===== src/rtl/test_frame_checker_pkg.sv =====
// Shared tester definitions: test-frame identity, header layout, payload pattern
// and the per-port statistics record read by the test controller.
package test_frame_checker_pkg;

  localparam int unsigned DEF_MAX_FRAME_BYTES  = 8191;
  localparam int unsigned MIN_TEST_FRAME_BYTES = 40;
  localparam int unsigned HEADER_BYTES         = 34;
  localparam logic [15:0] ETHERTYPE_IPV4_LE    = 16'h0008;
  localparam logic [7:0]  TEST_FRAME_TOS       = 8'hDE;
  localparam logic [7:0]  TEST_FRAME_PROTO     = 8'hFD;

  // Wire byte 0 sits at the LSB, so multi-byte fields read byte-swapped.
  typedef struct packed {
    logic [31:0] dst_ip;
    logic [31:0] src_ip;
    logic [15:0] checksum;
    logic [7:0]  proto;
    logic [7:0]  ttl;
    logic [15:0] frag;
    logic [15:0] id;
    logic [15:0] total_len;
    logic [7:0]  tos;
    logic [3:0]  version;
    logic [3:0]  ihl;
  } ip_header_t;

  typedef struct packed {
    ip_header_t  ip;
    logic [15:0] ether_type;
    logic [47:0] src_mac;
    logic [47:0] dst_mac;
  } frame_header_t;

  typedef struct packed {
    logic [31:0] err_bytes;
    logic [31:0] err_frames;
    logic [31:0] recv_bytes;
    logic [31:0] recv_frames;
  } port_result_t;

  // Payload byte at frame offset n is n mod 256; only the low offset byte matters.
  function automatic logic [7:0] payload_byte(input logic [7:0] offset_lo);
    return offset_lo;
  endfunction

endpackage


===== src/rtl/test_frame_checker_checksum.sv =====
// IPv4 header checksum over the captured header, checksum field treated as zero.
// Works on in-register (byte-swapped) words; the one's complement sum is swap-invariant.
module ip_header_checksum
  import test_frame_checker_pkg::*;
(
  input  ip_header_t  i_header,
  output logic [15:0] o_checksum
);

  logic [159:0] w_bits;
  logic [19:0]  w_sum;
  logic [16:0]  w_fold1;
  logic [15:0]  w_fold2;

  assign w_bits = i_header;

  always_comb begin
    w_sum = '0;
    for (int i = 0; i < 10; i++) begin
      if (i != 5) w_sum = w_sum + {4'b0, w_bits[16*i +: 16]};
    end
  end

  // Nine words fit in 20 bits; two folds absorb every end-around carry.
  assign w_fold1    = {1'b0, w_sum[15:0]} + {13'b0, w_sum[19:16]};
  assign w_fold2    = w_fold1[15:0] + {15'b0, w_fold1[16]};
  assign o_checksum = ~w_fold2;

endmodule


===== config.mk =====
export PLATFORM = ihp-sg13g2
export DESIGN_NAME = ip_header_checksum
export DESIGN_NICKNAME = d
export VERILOG_FILES = /design/src/rtl/test_frame_checker_pkg.sv /design/src/rtl/test_frame_checker_checksum.sv
export SDC_FILE = /design/constraint.sdc
export NUM_CORES = 1
export LEC_CHECK = 0
export BUFFER_PORTS_ARGS = -buffer_cell sg13g2_buf_2
export CORE_UTILIZATION = 50
export DETAILED_ROUTE_END_ITERATION = 8
export GPL_TIMING_DRIVEN = 0
export PLACE_DENSITY = 0.76
export SKIP_LAST_GASP = 1
export SLEW_MARGIN = 15
export SYNTH_ARGS = -nofsm -noshare
export SYNTH_HDL_FRONTEND = slang
export SYNTH_SLANG_ARGS = --single-unit

===== constraint.sdc =====
create_clock -name vclk -period 2.9
set_input_delay 0.145 -clock vclk [all_inputs]
set_output_delay 0.145 -clock vclk [all_outputs]
set_load 0.02 [all_outputs]

==> results of run 1 <==
[path summary, 6_finish.rpt]
check                            to  slack (ns)          start  depth (start not counted)
worst max-delay path  o_checksum[7]       -0.62  i_header[147]                         36
worst min-delay path  o_checksum[1]        1.05  i_header[112]                          8
[repair_timing]
| item | 4_1_cts | 5_1_grt |
|---|---|---|
| endpoints found under the setup margin | 16 | 16 |
| resized for setup | 44 | 25 |
| setup buffers | 198 | 36 |
| cloned | 0 | 0 |
| pin swaps | 107 | 54 |
| hold endpoints to repair | 0 | 0 |
[per-layer routing]
metal / track usage (%) / share of wire [%] / up-vias
Metal1: - / - / 4517
Metal2: 28.1 / 57 / 3792
Metal3: 13.8 / 37 / 339
Metal4: 0.305 / 6.1 / 0
Metal5: 0 / 0 / -
[metrics by stage]
step	hold WS (ns)	TNS, ns	std cells	instance area (um2)	setup slack, ns
3_5_place_dp	1.05	-11.34	1208	12600	-0.826
2_1_floorplan	0.851	-3.02	1048	11200	-0.297
5_1_grt	1.14	-13.06	1427	14700	-0.901
3_3_place_gp	1.05	-9.91	1205	12600	-0.729
6_report	1.05	-8.83	1427	14700	-0.620
4_1_cts	1.05	-5.84	1396	14300	-0.425
[worst max-delay path, delay by kind of cell]
| family | cells | cell delay (ns) |
|---|---|---|
| and+or+nand+nor | 6 | 0.70 |
| xor gates and xnor gates | 1 | 0.11 |
| buffers and inverters | 24 | 1.79 |
| AOI/OAI and AO/OA | 5 | 0.63 |
[cell usage after synthesis (2+ instances only)]
master and number:
or4_1 5, buf_1 23, inv_1 20, nand2_1 117
xor2_1 54, and3_1 4, and4_1 16, nor4_2 4
buf_2 8, o21ai_1 109, or3_1 23, nand2b_2 2
nor4_1 10, nor2_1 91, xnor2_1 175, and2_1 26
nand3b_1 5, buf_4 5, or2_2 2, nand2b_1 14
nor3_1 19, or2_1 38, a22oi_1 46, nand3_1 33
a21oi_1 58, a21o_1 49, nor2b_1 7, nand4_1 54
a221oi_1 27
[final cells by class]
type | count | area [um2]
Buffer | 25 | 243
Multi-Input combinational cell | 992 | 10900
Timing Repair Buffer | 390 | 3470
Fill cell | 1215 | 7230
Inverter | 20 | 109
[logic make-up (layout without fill, tap and decap cells)]
group,count (synthesis),after routing,synth area share (%)
AO/OA/AOI/OAI,290,290,27.3
XOR/XNOR,229,229,29.9
multiplexers,1,1,0.163
buffers and inverters,56,435,3.78
AND/OR/NAND/NOR,472,472,38.9
==> results.sh, run 1 <==
export IMPL_status="complete, but fails checks"
export IMPL_violations="setup timing"
export IMPL_grtUsageTotal_pct=10.1
export IMPL_startpoint_type="input port"
export IMPL_ys_seq_area_share_pct=0
export IMPL_rsz0062_at_grt="yes"
export IMPL_max_cap_viol_count=0
export IMPL_worstSetupEndpointType="primary output"
export IMPL_via_per_inst=6.06
export IMPL_grt_first_pass_wirelength_um=44300
export IMPL_worst_path_max_fanout=4
export IMPL_drive_gt1_share_pct=16.3
export IMPL_nets=1589
export IMPL_syn2layout_area_growth_pct=32.1
export IMPL_die_h_um=184
export IMPL_syn_inst=1048
export IMPL_dr_pass1_iters=5
export IMPL_setup_viol=16
export IMPL_drc=0
export IMPL_grt_overflow=0
export IMPL_timing_fmax_mhz=284
export IMPL_wl_metal3_um=10400
export IMPL_initial_core_util_pct=50.8
export IMPL_grt_max_degree=9
export IMPL_wl_metal4_um=1710
export IMPL_fin_util_pct=67.0
export IMPL_drv_slew=0
export IMPL_fp_dieW_um=184
export IMPL_ys_types=33
export IMPL_seq_cell_count=0
export IMPL_timing_worst_slew_pin_value_ns=0.298
export IMPL_io_pins=176
export IMPL_fp_row_count=39
export IMPL_antenna_found_initial=0
export IMPL_place_congestion=0.552
export IMPL_min_path_type="in -> out"
export IMPL_min_period_over_period_pct=121
export IMPL_synth_avg_cell_area_um2=10.6
export IMPL_required_ns=2.76
export IMPL_slew_headroom_pct=88.1
export IMPL_clkbuf_count=0
export IMPL_portBuffers=157
export IMPL_hold_viol=0
export IMPL_nWellTaps=0
export IMPL_synthesis_area_um2=11100
export IMPL_drv_fanout=0
export IMPL_layout_common_cells="buf_1, xnor2_1, buf_2, nand2_1, o21ai_1"
export IMPL_first_global_vias=8028
export IMPL_period_minus_slack_ns=3.52
export IMPL_routed_wl_um=28000
export IMPL_cp_arrival_ns=3.38
export IMPL_max_stage_delay_ns=0.26
export IMPL_timing_final_ws_setup_ns=-0.620
export IMPL_hpwl_um=20200
export IMPL_num_vias=8648
export IMPL_cts_hold_buf=0
export IMPL_synthDominantCellAreaShare_pct=22.8
export IMPL_synth_top_area_cell="xnor2_1"
export IMPL_metal2_length_um=15800
export IMPL_mostFrequentLayoutCell="buf_1"
export IMPL_crit_type="in -> out"
export IMPL_wl_per_cell_um=19.6
export IMPL_ys_warn_count=0
export IMPL_die_area_um2=33900
export IMPL_antennaDiodeCount=0
export IMPL_seq_area_um2=0
export IMPL_synth_nets=1208
export IMPL_core_um2=21900
export IMPL_crit_top_cell="buf_1"
export IMPL_yosys_top_cells_area="xnor2_1, o21ai_1, nand2_1"
export IMPL_drtIter0Drc=541
export IMPL_cp_slowest_cell="and4_2"
export IMPL_antenna_left=0
Power of run 1 is left out: the tool's default activity adds up to more than one toggle a clock period on the data nets, which glitch-free logic cannot reach.
==> run 2, diff against run 1 <==
Settings changed: ABC_AREA set to 1, PLACE_DENSITY 0.76 to 0.8.
==> run 2 against run 1 <==
The run still ends with setup timing unresolved. Flip-flop and latch count stayed put. Wire length fell by 40%. Area after synthesis fell by 31%. Global-route usage is 1.6 points lower. Largest cell class unchanged. Highest routed layer unchanged.
==> results.sh, run 2 <==
export IMPL_ys_warn_count=0
export IMPL_cts_hold_buf=0
export IMPL_drv_fanout=0
export IMPL_core_um2=15000
export IMPL_drive_gt1_share_pct=22.6
export IMPL_hold_viol=0
export IMPL_seq_area_um2=0
export IMPL_timing_worst_slew_pin_value_ns=0.232
export IMPL_worst_path_max_fanout=4
export IMPL_ys_types=22
export IMPL_first_global_vias=5199
export IMPL_timing_fmax_mhz=237
export IMPL_max_cap_viol_count=0
export IMPL_synth_avg_cell_area_um2=10.1
export IMPL_drtIter0Drc=213
export IMPL_layout_common_cells="buf_2, buf_1, nand2_1, xor2_1, xnor2_1"
export IMPL_via_per_inst=4.95
export IMPL_place_congestion=0.544
export IMPL_setup_viol=16
export IMPL_yosysMostFrequentCell="nand2_1"
export IMPL_portBuffers=160
export IMPL_period_minus_slack_ns=4.22
export IMPL_clkbuf_count=0
export IMPL_syn2layout_area_growth_pct=33.5
export IMPL_fp_row_count=32
export IMPL_antenna_left=0
export IMPL_grt_overflow=0
export IMPL_cp_arrival_ns=4.07
export IMPL_io_pins=176
export IMPL_mostFrequentLayoutCell="buf_2"
export IMPL_metal2_length_um=9710
export IMPL_synth_nets=923
export IMPL_crit_top_cell="nand2_2"
export IMPL_seq_cell_count=0
export IMPL_die_area_um2=25400
export IMPL_ys_seq_area_share_pct=0
export IMPL_hold_path_depth=7
export IMPL_drc=0
export IMPL_violations="setup timing"
export IMPL_yosys_top_cells_area="xnor2_1, xor2_1, nand2_1"
export IMPL_status="complete, but fails checks"
export IMPL_synthTopCellsByCount="nand2_1, xnor2_1, xor2_1, a21oi_1, inv_1"
export IMPL_syn_inst=763
export IMPL_cp_slowest_cell="nand3_1"
export IMPL_grt_first_pass_wirelength_um=27800
export IMPL_required_ns=2.76
export IMPL_rsz0062_at_grt="yes"
export IMPL_grt_max_degree=5
export IMPL_antennaDiodeCount=0
export IMPL_nWellTaps=0
export IMPL_startpoint_type="input port"
export IMPL_wl_metal4_um=554
export IMPL_wl_metal3_um=6640
export IMPL_worstSetupEndpointType="primary output"
export IMPL_min_period_over_period_pct=145
export IMPL_synth_top_area_cell="xnor2_1"
export IMPL_die_h_um=159
export IMPL_top_layer="Metal4"
export IMPL_wl_per_cell_um=16.1
export IMPL_antenna_found_initial=0
export IMPL_drv_slew=0
export IMPL_initial_core_util_pct=51.6
export IMPL_num_vias=5188
export IMPL_hpwl_um=13300
export IMPL_hold_ws_ns=0.870
export IMPL_post_place_ws_ns=-1.46
export IMPL_crit_type="in -> out"
export IMPL_min_path_type="in -> out"
export IMPL_dr_pass1_iters=4
export IMPL_min_to="o_checksum[1]"
export IMPL_routed_wl_um=16900
export IMPL_nets=1211
export IMPL_synthDominantCellAreaShare_pct=19.0
export IMPL_slew_headroom_pct=90.8
export IMPL_timing_final_ws_setup_ns=-1.32
export IMPL_min_from="i_header[144]"
export IMPL_synthesis_area_um2=7720
export IMPL_crit_start="i_header[19]"
export IMPL_fp_dieW_um=159
export IMPL_max_stage_delay_ns=0.18
export IMPL_grtUsageTotal_pct=8.58
[run 2: cell count changes after synthesis, moves of 23 or more]
cell	before	now
a221oi_1	27	0
a22oi_1	46	0
buf_1	23	0
inv_1	20	66
nand2_2	0	36
nand4_1	54	3
nor2_1	91	29
nor2b_1	7	43
o21ai_1	109	28
or3_1	23	0
xnor2_1	175	101
xor2_1	54	101
[run 2: how the worst max path moves through the flow]
stage | end | slack (ns) | cells after the start
final | o_checksum[1] | -1.32 | 52
after global routing | o_checksum[2] | -1.71 | 43
after CTS | o_checksum[2] | -1.11 | 41
after detailed placement | o_checksum[1] | -1.46 | 45
after global placement | o_checksum[1] | -1.43 | 45
after floorplan | o_checksum[2] | -0.77 | 36
[run 2: cells by family after synthesis]
kind of cell,Yosys count,share of synthesized area [%]
buf+inv,68,4.84
simple gates,366,40.7
xor+xnor,202,38.0
compound gates,127,16.5
[run 2: layout make-up]
| class | instances | area [um2] |
|---|---|---|
| fillers | 828 | 4660 |
| inverters | 68 | 376 |
| multi-input cells | 695 | 7440 |
| repair buffers | 286 | 2500 |
[run 2: repair_timing]
item                                    4_1_cts  5_1_grt
resized for setup                            18       13
pin swaps                                    20       36
endpoints found under the setup margin       16       16
setup buffers                               143       22
[run 2: worst max-delay path: cells and delay by family]
kind            cells  cell delay [ns]
simple gates       42             2.96
compound gates      2             0.21
buf+inv             8             0.70
[run 2: layer usage]
metal | GRT usage [%] | vias to the layer above
Metal5 | 0 | -
Metal4 | 0.462 | 0
Metal2 | 22.6 | 2096
Metal3 | 12.6 | 97
Metal1 | - | 2995
[run 2: per-stage QoR]
| stage | instance area, um2 | TNS (ns) | std cells | util (%) |
|---|---|---|---|---|
| after global routing | 10300 | -21.76 | 1049 | 68.9 |
| final | 10300 | -16.23 | 1049 | 68.9 |
| after global placement | 9200 | -15.19 | 923 | 61.4 |
| after floorplan | 7750 | -6.67 | 763 | - |
| after CTS | 10300 | -14.21 | 1059 | 69.0 |
| after detailed placement | 9200 | -15.87 | 923 | 61.4 |
Power of run 2 is left out for the same reason.
